$ cat src/rtl/edge_detect_pkg.sv
//------------------------------------------------------------------------------
// edge_detect_pkg
// Shared constants and helpers for the multi-channel edge detector.
//   DEF_*       : default parameter values used by the interface and modules
//   clog2_min1  : counter width helper, never returns less than 1 bit
//------------------------------------------------------------------------------
`timescale 1ns/100ps
package edge_detect_pkg;

    localparam int   DEF_CH_NUM      = 4;
    localparam int   DEF_SYNC_STAGES = 2;
    localparam int   DEF_FILTER_LEN  = 4;
    localparam logic DEF_INIT_LEVEL  = 1'b0;

    // FILTER_LEN=1 still needs a 1-bit counter so the compare stays legal.
    function automatic int clog2_min1(input int v);
        int r;
        r = $clog2(v);
        return (r < 1) ? 1 : r;
    endfunction

endpackage

$ cat src/rtl/edge_detect_multi_if.sv
//------------------------------------------------------------------------------
// edge_detect_multi_if
// Channel-vector bundle between the edge detector and its user.
//   data_i      : raw input per channel
//   clr_i       : clear sticky flags per channel
//   level_o     : filtered, registered level
//   pos/neg/both_edge_o : 1-cycle edge pulses
//   pos/neg_flag_o      : sticky edge flags
// master = the user side (drives data/clr), slave = the detector.
//------------------------------------------------------------------------------
`timescale 1ns/100ps
interface edge_detect_multi_if
    import edge_detect_pkg::*;
#(
    parameter int CH_NUM = DEF_CH_NUM
);
    logic [CH_NUM-1:0] data_i;
    logic [CH_NUM-1:0] clr_i;
    logic [CH_NUM-1:0] level_o;
    logic [CH_NUM-1:0] pos_edge_o;
    logic [CH_NUM-1:0] neg_edge_o;
    logic [CH_NUM-1:0] both_edge_o;
    logic [CH_NUM-1:0] pos_flag_o;
    logic [CH_NUM-1:0] neg_flag_o;

    modport master (
        output data_i, clr_i,
        input  level_o, pos_edge_o, neg_edge_o, both_edge_o, pos_flag_o, neg_flag_o
    );

    modport slave (
        input  data_i, clr_i,
        output level_o, pos_edge_o, neg_edge_o, both_edge_o, pos_flag_o, neg_flag_o
    );
endinterface

$ cat src/rtl/edge_filter_ch.sv
//------------------------------------------------------------------------------
// edge_filter_ch
// One channel: synchroniser chain, stability-counter debounce, registered
// level, 1-cycle pos/neg pulses and sticky software-clearable flags.
// Ports:
//   clk_i, rst_n_i : clock, async active-low reset
//   i_data         : raw (possibly asynchronous) input
//   i_clr          : clear sticky flags (level, sampled every cycle)
//   o_level        : filtered level
//   o_pos_edge     : pulse on accepted 0->1
//   o_neg_edge     : pulse on accepted 1->0
//   o_pos_flag     : sticky pos-edge flag
//   o_neg_flag     : sticky neg-edge flag
//------------------------------------------------------------------------------
`timescale 1ns/100ps
module edge_filter_ch
    import edge_detect_pkg::*;
#(
    parameter int   SYNC_STAGES = DEF_SYNC_STAGES,
    parameter int   FILTER_LEN  = DEF_FILTER_LEN,
    parameter logic INIT_LEVEL  = DEF_INIT_LEVEL
)(
    input  logic clk_i,
    input  logic rst_n_i,
    input  logic i_data,
    input  logic i_clr,
    output logic o_level,
    output logic o_pos_edge,
    output logic o_neg_edge,
    output logic o_pos_flag,
    output logic o_neg_flag
);

    localparam int             CNT_W    = clog2_min1(FILTER_LEN);
    localparam logic [CNT_W-1:0] CNT_LAST = CNT_W'(FILTER_LEN - 1);

    logic w_s;   // synchronised sample fed to the filter

    generate
        if (SYNC_STAGES == 0) begin : g_nosync
            assign w_s = i_data;
        end else begin : g_sync
            logic [SYNC_STAGES-1:0] r_sync;

            always_ff @(posedge clk_i or negedge rst_n_i) begin
                if (!rst_n_i) begin
                    r_sync <= {SYNC_STAGES{INIT_LEVEL}};
                end else begin
                    r_sync[0] <= i_data;
                    for (int i = 1; i < SYNC_STAGES; i++) begin
                        r_sync[i] <= r_sync[i-1];
                    end
                end
            end

            assign w_s = r_sync[SYNC_STAGES-1];
        end
    endgenerate

    logic             r_level;
    logic [CNT_W-1:0] r_cnt;
    logic             r_pos_edge;
    logic             r_neg_edge;
    logic             r_pos_flag;
    logic             r_neg_flag;

    logic w_diff;
    logic w_accept;
    logic w_pos_next;
    logic w_neg_next;

    // A change is accepted on the FILTER_LEN-th consecutive differing sample;
    // any sample equal to the current level restarts the count.
    assign w_diff     = (w_s != r_level);
    assign w_accept   = w_diff && (r_cnt == CNT_LAST);
    assign w_pos_next = w_accept &  w_s;
    assign w_neg_next = w_accept & ~w_s;

    always_ff @(posedge clk_i or negedge rst_n_i) begin
        if (!rst_n_i) begin
            r_level    <= INIT_LEVEL;
            r_cnt      <= '0;
            r_pos_edge <= 1'b0;
            r_neg_edge <= 1'b0;
            r_pos_flag <= 1'b0;
            r_neg_flag <= 1'b0;
        end else begin
            if (!w_diff) begin
                r_cnt <= '0;
            end else if (w_accept) begin
                r_level <= w_s;
                r_cnt   <= '0;
            end else begin
                r_cnt <= r_cnt + CNT_W'(1);
            end
            r_pos_edge <= w_pos_next;
            r_neg_edge <= w_neg_next;
            // Set has priority over a simultaneous clear so no edge is lost.
            r_pos_flag <= (r_pos_flag & ~i_clr) | w_pos_next;
            r_neg_flag <= (r_neg_flag & ~i_clr) | w_neg_next;
        end
    end

    assign o_level    = r_level;
    assign o_pos_edge = r_pos_edge;
    assign o_neg_edge = r_neg_edge;
    assign o_pos_flag = r_pos_flag;
    assign o_neg_flag = r_neg_flag;

endmodule

$ cat src/rtl/edge_detect_multi.sv
//------------------------------------------------------------------------------
// edge_detect_multi
// CH_NUM independent debounced edge detectors. Each channel synchronises its
// input, filters it and reports level, edge pulses and sticky flags.
// Ports:
//   clk_i   : system clock (rising edge)
//   rst_n_i : asynchronous active-low reset
//   bus     : slave side of edge_detect_multi_if (data_i, clr_i in;
//             level/pulse/flag vectors out)
//------------------------------------------------------------------------------
`timescale 1ns/100ps
module edge_detect_multi
    import edge_detect_pkg::*;
#(
    parameter int   CH_NUM      = DEF_CH_NUM,
    parameter int   SYNC_STAGES = DEF_SYNC_STAGES,
    parameter int   FILTER_LEN  = DEF_FILTER_LEN,
    parameter logic INIT_LEVEL  = DEF_INIT_LEVEL
)(
    input  logic               clk_i,
    input  logic               rst_n_i,
    edge_detect_multi_if.slave bus
);

    logic [CH_NUM-1:0] w_level;
    logic [CH_NUM-1:0] w_pos_edge;
    logic [CH_NUM-1:0] w_neg_edge;
    logic [CH_NUM-1:0] w_pos_flag;
    logic [CH_NUM-1:0] w_neg_flag;

    generate
        for (genvar g = 0; g < CH_NUM; g++) begin : g_ch
            edge_filter_ch #(
                .SYNC_STAGES (SYNC_STAGES),
                .FILTER_LEN  (FILTER_LEN),
                .INIT_LEVEL  (INIT_LEVEL)
            ) u_ch (
                .clk_i      (clk_i),
                .rst_n_i    (rst_n_i),
                .i_data     (bus.data_i[g]),
                .i_clr      (bus.clr_i[g]),
                .o_level    (w_level[g]),
                .o_pos_edge (w_pos_edge[g]),
                .o_neg_edge (w_neg_edge[g]),
                .o_pos_flag (w_pos_flag[g]),
                .o_neg_flag (w_neg_flag[g])
            );
        end
    endgenerate

    assign bus.level_o     = w_level;
    assign bus.pos_edge_o  = w_pos_edge;
    assign bus.neg_edge_o  = w_neg_edge;
    // Both pulses are registered, so the OR is still a clean 1-cycle pulse.
    assign bus.both_edge_o = w_pos_edge | w_neg_edge;
    assign bus.pos_flag_o  = w_pos_flag;
    assign bus.neg_flag_o  = w_neg_flag;

endmodule

$ cat src/flat_wrapper.sv
// flat-port wrapper written by rule: the top's interface ports become plain ports
module edge_detect_multi_flat import edge_detect_pkg::*;
#(
    parameter int   CH_NUM      = DEF_CH_NUM,
    parameter int   SYNC_STAGES = DEF_SYNC_STAGES,
    parameter int   FILTER_LEN  = DEF_FILTER_LEN,
    parameter logic INIT_LEVEL  = DEF_INIT_LEVEL
)
  (clk_i, rst_n_i, bus_data_i, bus_clr_i, bus_level_o, bus_pos_edge_o, bus_neg_edge_o, bus_both_edge_o, bus_pos_flag_o, bus_neg_flag_o);
  edge_detect_multi_if #(.CH_NUM(CH_NUM)) bus_i ();
  input  logic clk_i;
  input  logic rst_n_i;
  input wire logic [$bits(bus_i.data_i)-1:0] bus_data_i;
  input wire logic [$bits(bus_i.clr_i)-1:0] bus_clr_i;
  output wire logic [$bits(bus_i.level_o)-1:0] bus_level_o;
  output wire logic [$bits(bus_i.pos_edge_o)-1:0] bus_pos_edge_o;
  output wire logic [$bits(bus_i.neg_edge_o)-1:0] bus_neg_edge_o;
  output wire logic [$bits(bus_i.both_edge_o)-1:0] bus_both_edge_o;
  output wire logic [$bits(bus_i.pos_flag_o)-1:0] bus_pos_flag_o;
  output wire logic [$bits(bus_i.neg_flag_o)-1:0] bus_neg_flag_o;
  assign bus_i.data_i = bus_data_i;
  assign bus_i.clr_i = bus_clr_i;
  assign bus_level_o = bus_i.level_o;
  assign bus_pos_edge_o = bus_i.pos_edge_o;
  assign bus_neg_edge_o = bus_i.neg_edge_o;
  assign bus_both_edge_o = bus_i.both_edge_o;
  assign bus_pos_flag_o = bus_i.pos_flag_o;
  assign bus_neg_flag_o = bus_i.neg_flag_o;
  edge_detect_multi #(.CH_NUM(CH_NUM), .SYNC_STAGES(SYNC_STAGES), .FILTER_LEN(FILTER_LEN), .INIT_LEVEL(INIT_LEVEL)) u_core (.clk_i(clk_i), .rst_n_i(rst_n_i), .bus(bus_i));
endmodule
$ cat config.mk
export PLATFORM = ihp-sg13g2
export DESIGN_NAME = edge_detect_multi_flat
export DESIGN_NICKNAME = d
export VERILOG_FILES = /design/src/rtl/edge_detect_pkg.sv /design/src/rtl/edge_detect_multi_if.sv /design/src/rtl/edge_filter_ch.sv /design/src/rtl/edge_detect_multi.sv /design/src/flat_wrapper.sv
export SDC_FILE = /design/constraint.sdc
export NUM_CORES = 1
export LEC_CHECK = 0
export ABC_AREA = 1
export BUFFER_PORTS_ARGS = -buffer_cell sg13g2_buf_2
export CAP_MARGIN = 10
export CORE_UTILIZATION = 57
export DETAILED_ROUTE_END_ITERATION = 6
export PLACE_DENSITY = 0.86
export SLEW_MARGIN = 20
export SYNTH_ARGS = -nofsm -noshare
export SYNTH_HDL_FRONTEND = slang
export SYNTH_HIERARCHICAL = 1
export SYNTH_SLANG_ARGS = --single-unit
$ cat constraint.sdc
create_clock -name clk_i -period 1.1 [get_ports clk_i]
set_clock_uncertainty 0.05 [all_clocks]
set_input_delay 0.22 -clock clk_i [delete_from_list [all_inputs] [get_ports clk_i]]
set_output_delay 0.22 -clock clk_i [all_outputs]
set_load 0.01 [all_outputs]
# Word level (Yosys, flattened, before mapping)
# Index checks and enable logic that the tools add are counted.
# W data, S select, Z words.
# classes
add_sub_neg	4
eq_ne	8
muxes	8
n_bitwise	33
reduce_logical	8
# op_table
cell	n
$and A1 B1 Y1	16
$mux W2	8
$add A2 B1 Y2 const B	4
$eq A2 B2 Y1 const B	4
$not A1 Y1	8
$or A1 B1 Y1	8
$reduce_and A2 Y1	4
$logic_and A1 B1 Y1	4
$ne A1 B1 Y1	4
$or A4 B4 Y4	1
# word_totals
reg_bits	36
in_bits	10
output_inout_bits	24
elab_cells	89

# Longest topological paths before layout
# Gate-level depths: netlist (run 1).
# depth
word_depth	4
ltp_mapped	4
depth_no_buf	4

# By module
# The synthesis (run 1) kept the hierarchy.
# modules_own_cells
module	instances	cells_each	area_each_um2	seq_area_each_um2
edge_filter_ch	4	31	631.4	440.9
edge_detect_multi	1	12	116.1	0.0

# Least setup slack after synthesis (run 1)
# OpenSTA, ideal clock, no wires.
# synth_path
path_type	reg2reg
from	reg u_core.g_ch[0].u_ch.r_level
to	reg u_core.g_ch[0].u_ch.r_neg_flag
setup_time_ns	0.116
arrival_ns	0.427
required_time_ns	0.934
slack_ns	0.506
stages_incl_launch_ff	5
path_buffers	0
synth_period_minus_slack_ns	0.594
path_cell_list	dfrbpq_1 inv_1 nor2_2 nand2_2 nand2_2
# synth_via
elab_chain_len	4
# synth_rtl
element	line_no	text
start: declaration	edge_filter_ch.sv:60	logic r_level;
start signal: assignment	edge_filter_ch.sv:91	r_level <= w_s;
$ne A1 B1 Y1	edge_filter_ch.sv:74	assign w_diff = (w_s != r_level);
$logic_and A1 B1 Y1	edge_filter_ch.sv:75	assign w_accept = w_diff && (r_cnt == CNT_LAST);
$and A1 B1 Y1	edge_filter_ch.sv:77	assign w_neg_next = w_accept & ~w_s;
$or A1 B1 Y1	edge_filter_ch.sv:100	r_neg_flag <= (r_neg_flag & ~i_clr) | w_neg_next;
end signal: assignment	edge_filter_ch.sv:100	
end: declaration	edge_filter_ch.sv:65	logic r_neg_flag;
# No other way between the ends.
# A chain may end at the register's enable or synchronous reset.

# Worst setup path after layout (run 1)
# layout_path
from	reg u_core.g_ch[3].u_ch.r_level
to	out bus_level_o[3]
# layout_lines
element	line_no	text
start: declaration	edge_filter_ch.sv:60	
start signal: assignment	edge_filter_ch.sv:91	
end: declaration	flat_wrapper.sv:15	output wire logic [$bits(bus_i.level_o)-1:0] bus_level_o;
# No word-level cell between the ends.

==> impl_metrics.xml, run 1 <==
<?xml version="1.0" encoding="UTF-8"?>
<metrics>
  <group name="clocking">
    <metric name="post-cts-setup-buffer-count" unit="">0</metric>
    <metric name="clock_sink_count" unit="">36</metric>
    <metric name="hold_buffers" unit="">0</metric>
    <metric name="clock_tree.root_cell" unit="">sg13g2_buf_2</metric>
    <metric name="clk_pin_slew_worst_paths" unit="ps">50</metric>
    <metric name="cts_inserted_buffers" unit="">9</metric>
    <metric name="ctsResizeCount" unit="">0</metric>
    <metric name="cts_max_path_buffers" unit="">2</metric>
    <metric name="clock_tree.htree_level_count" unit="">3</metric>
    <metric name="clock_latency_late_sink" unit="ps">230</metric>
    <metric name="clock_tree_from_tritoncts" unit="">done</metric>
  </group>
  <group name="yosys">
    <metric name="post_synthesis_area_per_instance" unit="um^2">19.4</metric>
    <metric name="muxShareOfSynthArea" unit="">0</metric>
    <metric name="yosys.cell_count.top_type" unit="">sg13g2_dfrbpq_1</metric>
    <metric name="syn-num-nets" unit="">146</metric>
    <metric name="synth-simple-area-share" unit="">0.206</metric>
    <metric name="syn-cell-area" unit="um^2">2640</metric>
    <metric name="post_synth_num_cell_types" unit="">10</metric>
    <metric name="number_of_flip_flops_and_latches_in_the_synthesized_netlist" unit="">36</metric>
    <metric name="synth.top_cells.by_area" unit="">sg13g2_dfrbpq_1 (67%), sg13g2_nand2_2 (8.2%), sg13g2_nand2_1 (5.5%)</metric>
    <metric name="main_combinational_cell_family_by_area_after_synthesis" unit="">simple AND/OR/NAND/NOR gates</metric>
    <metric name="synth_sequential_area_ratio" unit="">0.668</metric>
    <metric name="synth.largest_area_cell" unit="">sg13g2_dfrbpq_1</metric>
    <metric name="ys_warns" unit="">8</metric>
    <metric name="synth-compound-area-share" unit="">0</metric>
    <metric name="synthFlopType" unit="">sg13g2_dfrbpq_1</metric>
    <metric name="synth_commonest_cells" unit="">sg13g2_dfrbpq_1 (36), sg13g2_nand2_1 (20), sg13g2_nand2_2 (20)</metric>
    <metric name="synthCells" unit="">136</metric>
    <metric name="post_synth_xor_area_fraction" unit="">0.0440</metric>
    <metric name="post-synth-top-area-fraction" unit="">0.668</metric>
  </group>
  <group name="power_and_ir_drop">
    <metric name="power_frac_seq" unit="">0.710</metric>
    <metric name="peakVddDrop" unit="uV">5410</metric>
    <metric name="p_comb_frac" unit="">0.149</metric>
    <metric name="power.clock.fraction" unit="">0.142</metric>
    <metric name="pwr_density_cell" unit="nW/um^2">1020</metric>
    <metric name="power.static_leakage" unit="nW">98.2</metric>
    <metric name="switching_power" unit="mW">0.693</metric>
    <metric name="post-layout-total-power" unit="mW">3.19</metric>
    <metric name="p_int" unit="mW">2.50</metric>
    <metric name="switching_share" unit="">0.217</metric>
  </group>
  <group name="global_route">
    <metric name="track_usage" unit="">0.0524</metric>
    <metric name="globalRoute.totalOverflow" unit="">0</metric>
    <metric name="grt_antenna_before_repair" unit="">0</metric>
    <metric name="grt_pass1_vias" unit="">892</metric>
    <metric name="grt_pass1_wl" unit="um">5880</metric>
    <metric name="grt_start_max_net_pins" unit="">9</metric>
  </group>
  <group name="cells_and_area">
    <metric name="drive_gt1_frac" unit="">0.453</metric>
    <metric name="finish.utilization" unit="">0.720</metric>
    <metric name="syn2layout_area_growth" unit="%">18.5</metric>
    <metric name="finish.net_count" unit="">198</metric>
    <metric name="antennaDiodeCount" unit="">0</metric>
  </group>
  <group name="die">
    <metric name="floorplan.core_area" unit="um^2">4350</metric>
    <metric name="floorplan.initialDensity" unit="">0.607</metric>
    <metric name="die-height" unit="um">103</metric>
    <metric name="io_pins" unit="">34</metric>
    <metric name="die_area" unit="um^2">10600</metric>
    <metric name="row_count" unit="">17</metric>
    <metric name="die_wd" unit="um">103</metric>
    <metric name="num_tap_cells" unit="">0</metric>
  </group>
  <group name="critical_path">
    <metric name="timing_worst_setup_path_type" unit="">flop to output pin</metric>
    <metric name="critPathRequiredTime" unit="ps">830</metric>
    <metric name="crit_path_max_incr_delay" unit="ps">250</metric>
    <metric name="arrival" unit="ps">590</metric>
    <metric name="timing.critical_path.fanout_max" unit="">5</metric>
    <metric name="critPathSlowestCell" unit="">sg13g2_dfrbpq_1</metric>
    <metric name="setup.worst_path.end_class" unit="">output pin</metric>
    <metric name="critical_path_buf_inv_count" unit="">1</metric>
    <metric name="crit_family" unit="">flip-flops</metric>
    <metric name="cp_cell_sequence" unit="">buf_2</metric>
    <metric name="critical_path.startpoint_type" unit="">flop</metric>
  </group>
  <group name="sta">
    <metric name="hold_viol" unit="">0</metric>
    <metric name="max_slew.worst_pin.slew" unit="ps">226</metric>
    <metric name="setup-violations-final" unit="">0</metric>
    <metric name="fin_tns_setup" unit="ps">0</metric>
    <metric name="maximum_operating_frequency" unit="MHz">1160</metric>
    <metric name="time_the_worst_path_needs_with_i_o_delays_and_setup" unit="ps">864</metric>
    <metric name="pins_over_their_fanout_limit" unit="">0</metric>
    <metric name="grt_setup_unrepaired" unit="">no</metric>
    <metric name="timing.final.max_slew_violations" unit="">0</metric>
    <metric name="timing.final.crit_share" unit="">0.785</metric>
    <metric name="slew_headroom" unit="">0.910</metric>
  </group>
  <group name="drt">
    <metric name="drcViolationCount" unit="">0</metric>
    <metric name="total_iterations_of_the_first_detailed_routing_run" unit="">4</metric>
    <metric name="wirelength" unit="um">3770</metric>
    <metric name="final_antenna_net_count" unit="">0</metric>
    <metric name="initialDrtViolationCount" unit="">35</metric>
    <metric name="wl_per_cell" unit="um">19.8</metric>
    <metric name="vias_per_cell" unit="">5.09</metric>
    <metric name="routed-via-count" unit="">967</metric>
  </group>
  <group name="placed_design">
    <metric name="dp_hpwl" unit="um">2900</metric>
    <metric name="port_buffers" unit="">33</metric>
    <metric name="globalplace.congestion" unit="">0.478</metric>
  </group>
  <group name="hold_path">
    <metric name="worst_hold_path_type" unit="">input port to flop</metric>
  </group>
  <group name="run">
    <metric name="drv_cap" unit="">0</metric>
  </group>
  <group name="outcome">
    <metric name="run_status" unit="">completed</metric>
  </group>
</metrics>
==> metrics by stage <==
step | hold slack (ps) | area [um^2] | std cells | worst slack [ps]
5_1_grt | 1.53 | 3130 | 190 | 172
2_1_floorplan | 134 | 2640 | 136 | 506
4_1_cts | 18.7 | 3080 | 187 | 223
3_3_place_gp | 135 | 2980 | 174 | 315
6_report | 32.0 | 3130 | 190 | 236
3_5_place_dp | 137 | 2980 | 174 | 285
==> registers in the layout (all words and copies together), names as in the netlist <==
signal                          count
u_core/g_ch.u_ch/g_sync.r_sync      8
u_core/g_ch.u_ch/o_neg_edge         4
u_core/g_ch.u_ch/o_level            4
u_core/g_ch.u_ch/o_pos_flag         4
u_core/g_ch.u_ch/r_cnt              8
u_core/g_ch.u_ch/o_pos_edge         4
u_core/g_ch.u_ch/o_neg_flag         4
==> power groups by stage <==
stage / registers (mW) / clock network (mW) / logic (mW)
after CTS: 2.27 / 0.462 / 0.478
after global routing: 2.29 / 0.508 / 0.531
after detailed placement: 2.30 / 0 / 0.474
after floorplan: 2.29 / 0 / 0.268
final: 2.27 / 0.452 / 0.476
after global placement: 2.28 / 0 / 0.448
==> path summary, 6_finish.rpt <==
kind	slack [ps]	cells past startpoint	from	end
hold / removal	30	1	bus_data_i[3]	u_core/g_ch[3].u_ch/g_sync.r_sync[0]
hold reg to reg	150	0	u_core/g_ch[1].u_ch/g_sync.r_sync[0]	u_core/g_ch[1].u_ch/g_sync.r_sync[1]
setup / recovery	240	1	u_core/g_ch[3].u_ch/o_level	bus_level_o[3]
max in group asynchronous	530	2	rst_n_i	u_core/g_ch[3].u_ch/g_sync.r_sync[1]
min in group asynchronous	180	1	rst_n_i	u_core/g_ch[1].u_ch/g_sync.r_sync[0]
setup reg to reg	460	4	u_core/g_ch[3].u_ch/o_level	u_core/g_ch[3].u_ch/o_neg_edge
==> kinds of logic (layout without fill, tap and decap cells) <==
| kind of cell | Yosys count | in the layout |
|---|---|---|
| and+or+nand+nor | 60 | 60 |
| DFF | 36 | 36 |
| buffers and inverters | 32 | 86 |
| xor gates and xnor gates | 8 | 8 |
==> placed cells by master (no fill, tap or decap) <==
| cell type | n |
|---|---|
| sg13g2_xnor2_1 | 8 |
| sg13g2_buf_2 | 42 |
| sg13g2_inv_1 | 20 |
| sg13g2_nor2_2 | 8 |
| sg13g2_nand2_2 | 20 |
| sg13g2_inv_4 | 4 |
| sg13g2_dlygate4sd3_1 | 3 |
| sg13g2_nand3_1 | 4 |
| sg13g2_dfrbpq_1 | 36 |
| sg13g2_nor2_1 | 8 |
| sg13g2_buf_1 | 5 |
| sg13g2_nand2_1 | 20 |
| sg13g2_inv_2 | 12 |
==> final cells by class <==
cell class                      count  area, um^2
Timing Repair Buffer               41         385
Sequential cell                    36        1760
Fill cell                         191        1220
Multi-Input combinational cell     68         660
Inverter                           32         218
Clock buffer                        9        81.6
Clock inverter                      4        21.8
==> per-layer routing <==
layer	vias to the layer above	GRT usage	wire (um)
Metal4	0	0	110
Metal1	527	-	-
Metal2	416	0.148	2130
Metal3	24	0.0716	1530
Metal5	-	0	0
Note: power is estimated with default switching activity, not from simulation.
==> inputs of run 2 (changes only) <==
--- a/config.mk
+++ b/config.mk
@@ -5,12 +5,12 @@
 export SDC_FILE = /design/constraint.sdc
 export NUM_CORES = 1
 export LEC_CHECK = 0
-export ABC_AREA = 1
+export ABC_AREA = 0
 export BUFFER_PORTS_ARGS = -buffer_cell sg13g2_buf_2
 export CAP_MARGIN = 10
-export CORE_UTILIZATION = 57
+export CORE_UTILIZATION = 51
 export DETAILED_ROUTE_END_ITERATION = 6
-export PLACE_DENSITY = 0.86
+export PLACE_DENSITY = 0.79
 export SLEW_MARGIN = 20
 export SYNTH_ARGS = -nofsm -noshare
 export SYNTH_HDL_FRONTEND = slang
==> constraint.sdc (replaced) <==
create_clock -name clk_i -period 0.9 [get_ports clk_i]
set_clock_uncertainty 0.05 [all_clocks]
set_input_delay 0.18 -clock clk_i [delete_from_list [all_inputs] [get_ports clk_i]]
set_output_delay 0.18 -clock clk_i [all_outputs]
set_load 0.01 [all_outputs]
==> impl_metrics.xml, run 2 <==
<?xml version="1.0" encoding="UTF-8"?>
<metrics>
  <group name="outcome">
    <metric name="run_status" unit="">completed</metric>
  </group>
  <group name="cells_and_area">
    <metric name="num-fill-cells" unit="">201</metric>
    <metric name="antennaDiodeCount" unit="">0</metric>
    <metric name="most_frequent_cells_in_the_layout" unit="">sg13g2_buf_2 (44), sg13g2_dfrbpq_1 (36), sg13g2_nor2_1 (16), sg13g2_nand2b_1 (16)</metric>
    <metric name="syn2layout_area_growth" unit="%">21.5</metric>
    <metric name="leading_cell_type_in_the_layout_fill_and_taps_excluded" unit="">sg13g2_buf_2</metric>
    <metric name="reg_top3" unit="">u_core/g_ch.u_ch/g_sync.r_sync x8, u_core/g_ch.u_ch/r_cnt x8</metric>
    <metric name="finish.net_count" unit="">159</metric>
    <metric name="drive_gt1_frac" unit="">0.318</metric>
  </group>
  <group name="global_route">
    <metric name="track_usage" unit="">0.0480</metric>
    <metric name="grt_pass1_wl" unit="um">5390</metric>
    <metric name="grt_antenna_before_repair" unit="">0</metric>
    <metric name="grt_start_max_net_pins" unit="">9</metric>
    <metric name="grt_pass1_vias" unit="">858</metric>
    <metric name="globalRoute.totalOverflow" unit="">0</metric>
  </group>
  <group name="critical_path">
    <metric name="critPathRequiredTime" unit="ps">670</metric>
    <metric name="critical_path_buf_inv_count" unit="">1</metric>
    <metric name="crit_family" unit="">flip-flops</metric>
    <metric name="timing.critical_path.fanout_max" unit="">2</metric>
    <metric name="arrival" unit="ps">610</metric>
    <metric name="cp_cell_sequence" unit="">or2_1, buf_2</metric>
    <metric name="critPathSlowestCell" unit="">sg13g2_dfrbpq_1</metric>
    <metric name="crit_path_max_incr_delay" unit="ps">190</metric>
    <metric name="timing_worst_setup_path_type" unit="">flop to output pin</metric>
    <metric name="critical_path.startpoint_type" unit="">flop</metric>
    <metric name="setup.worst_path.end_class" unit="">output pin</metric>
  </group>
  <group name="power_and_ir_drop">
    <metric name="pwr_density_cell" unit="nW/um^2">1360</metric>
    <metric name="power.static_leakage" unit="nW">112</metric>
    <metric name="peakVddDrop" unit="uV">6980</metric>
    <metric name="post-layout-total-power" unit="mW">3.91</metric>
  </group>
  <group name="die">
    <metric name="num_tap_cells" unit="">0</metric>
    <metric name="die_wd" unit="um">103</metric>
    <metric name="floorplan.initialDensity" unit="">0.544</metric>
    <metric name="floorplan.core_area" unit="um^2">4350</metric>
    <metric name="row_count" unit="">17</metric>
    <metric name="io_pins" unit="">34</metric>
    <metric name="die-height" unit="um">103</metric>
    <metric name="die_area" unit="um^2">10600</metric>
  </group>
  <group name="yosys">
    <metric name="syn-num-nets" unit="">106</metric>
    <metric name="synth.top_cells.by_area" unit="">sg13g2_dfrbpq_1 (75%), sg13g2_nand2b_1 (6.1%), sg13g2_nor2_1 (4.9%)</metric>
    <metric name="ys_warns" unit="">8</metric>
    <metric name="post-synth-top-area-fraction" unit="">0.745</metric>
    <metric name="synth_sequential_area_ratio" unit="">0.745</metric>
    <metric name="synth.largest_area_cell" unit="">sg13g2_dfrbpq_1</metric>
    <metric name="post_synth_num_cell_types" unit="">8</metric>
    <metric name="synthFlopType" unit="">sg13g2_dfrbpq_1</metric>
    <metric name="synth_commonest_cells" unit="">sg13g2_dfrbpq_1 (36), sg13g2_nand2b_1 (16), sg13g2_nor2_1 (16)</metric>
    <metric name="syn-cell-area" unit="um^2">2370</metric>
    <metric name="yosys.cell_count.top_type" unit="">sg13g2_dfrbpq_1</metric>
    <metric name="post_synthesis_area_per_instance" unit="um^2">24.6</metric>
    <metric name="synthCells" unit="">96</metric>
    <metric name="number_of_flip_flops_and_latches_in_the_synthesized_netlist" unit="">36</metric>
  </group>
  <group name="drt">
    <metric name="final_antenna_net_count" unit="">0</metric>
    <metric name="total_iterations_of_the_first_detailed_routing_run" unit="">4</metric>
    <metric name="initialDrtViolationCount" unit="">34</metric>
    <metric name="vias_per_cell" unit="">5.42</metric>
    <metric name="routed-via-count" unit="">818</metric>
    <metric name="wl_per_cell" unit="um">22.4</metric>
    <metric name="dr.max_layer_used" unit="">Metal4</metric>
    <metric name="route.layer.metal2.wl" unit="um">1990</metric>
    <metric name="drcViolationCount" unit="">0</metric>
    <metric name="wire_length_on_metal4" unit="um">49</metric>
    <metric name="routed-wl-metal3" unit="um">1350</metric>
    <metric name="wirelength" unit="um">3390</metric>
  </group>
  <group name="clocking">
    <metric name="clock_sink_count" unit="">36</metric>
    <metric name="clock_tree_from_tritoncts" unit="">done</metric>
    <metric name="cts_inserted_buffers" unit="">9</metric>
    <metric name="clock_tree.root_cell" unit="">sg13g2_buf_2</metric>
    <metric name="hold_buffers" unit="">4</metric>
    <metric name="post-cts-setup-buffer-count" unit="">0</metric>
    <metric name="clock_latency_late_sink" unit="ps">230</metric>
    <metric name="ctsResizeCount" unit="">0</metric>
    <metric name="clk_pin_slew_worst_paths" unit="ps">60</metric>
    <metric name="cts_max_path_buffers" unit="">2</metric>
    <metric name="clock_tree.htree_level_count" unit="">3</metric>
  </group>
  <group name="placed_design">
    <metric name="globalplace.congestion" unit="">0.477</metric>
    <metric name="dp_hpwl" unit="um">2580</metric>
    <metric name="port_buffers" unit="">33</metric>
  </group>
  <group name="sta">
    <metric name="time_the_worst_path_needs_with_i_o_delays_and_setup" unit="ps">838</metric>
    <metric name="timing.final.max_slew_violations" unit="">0</metric>
    <metric name="pins_over_their_fanout_limit" unit="">0</metric>
    <metric name="maximum_operating_frequency" unit="MHz">1190</metric>
    <metric name="max_slew.worst_pin.slew" unit="ps">208</metric>
    <metric name="fin_tns_setup" unit="ps">0</metric>
    <metric name="setup-violations-final" unit="">0</metric>
    <metric name="slew_headroom" unit="">0.917</metric>
    <metric name="hold_viol" unit="">0</metric>
    <metric name="timing.final.crit_share" unit="">0.932</metric>
    <metric name="grt_setup_unrepaired" unit="">no</metric>
  </group>
  <group name="hold_path">
    <metric name="worst_hold_path_type" unit="">input port to flop</metric>
  </group>
  <group name="run">
    <metric name="drv_cap" unit="">0</metric>
  </group>
</metrics>
run 2: changes by cell type after synthesis, sizes merged:
| cell | delta |
|---|---|
| nand2 | -36 |
| inv | -32 |
| nand2b | +16 |
| o21ai | +8 |
| mux2 | +4 |
| nand3 | -4 |
| or2 | +4 |
run 2: per-layer routing:
| metal | global-route usage | vias up |
|---|---|---|
| Metal5 | 0 | - |
| Metal4 | 0 | 0 |
| Metal3 | 0.0696 | 10 |
| Metal2 | 0.130 | 364 |
| Metal1 | - | 444 |
run 2: cells by family (layout without fill, tap and decap cells):
| kind of cell | Yosys count | count (layout) | synth area share |
|---|---|---|---|
| flip-flops | 36 | 36 | 0.745 |
| buffers and inverters | 0 | 55 | 0 |
| AND/OR/NAND/NOR | 40 | 40 | 0.144 |
| multiplexers | 4 | 4 | 0.0307 |
| AO/OA/AOI/OAI | 8 | 8 | 0.0307 |
| XOR/XNOR | 8 | 8 | 0.0491 |
run 2: final cells by class:
| cell class | count | area (um^2) | area share |
|---|---|---|---|
| sequential | 36 | 1760 | 0.614 |
| clock inverter | 4 | 21.8 | 0.00758 |
| multi-input combinational | 60 | 602 | 0.210 |
| timing repair buffer | 42 | 405 | 0.141 |
| clock buffer | 9 | 81.6 | 0.0284 |
run 2: stage by stage:
stage,hold slack [ps],setup slack [ps],util,instances,instance area [um^2]
floorplan,134,322,-,96,2370
finish,96.2,61.6,0.661,151,2870
detailed placement,138,147,0.622,134,2710
global route,68.1,0.955,0.661,151,2870
CTS,81.1,47.1,0.661,151,2870
global placement,135,179,0.622,134,2710
run 2: worst paths after layout:
path | slack, ps | start | cells after the start | end
worst max-delay path | 60 | u_core/g_ch[0].u_ch/o_pos_edge | 2 | bus_both_edge_o[0]
worst min-delay path | 100 | bus_clr_i[2] | 3 | u_core/g_ch[2].u_ch/o_neg_flag
worst max register to register | 260 | u_core/g_ch[3].u_ch/o_level | 2 | u_core/g_ch[3].u_ch/o_pos_flag
worst min register to register | 150 | u_core/g_ch[0].u_ch/g_sync.r_sync[0] | 0 | u_core/g_ch[0].u_ch/g_sync.r_sync[1]
max in group asynchronous | 400 | rst_n_i | 2 | u_core/g_ch[2].u_ch/o_pos_edge
min in group asynchronous | 130 | rst_n_i | 1 | u_core/g_ch[2].u_ch/r_cnt[0]
run 2: worst register-to-register path: stages, from the launching register on:
cell and delay (ps):
sg13g2_dfrbpq_1 220, sg13g2_nand2b_1 120, sg13g2_o21ai_1 110
run 2: power by group:
group / total, mW / switching [mW] / internal, mW
clock network: 0.547 / 0.337 / 0.210
logic: 0.601 / 0.269 / 0.332
registers: 2.76 / 0.176 / 2.58
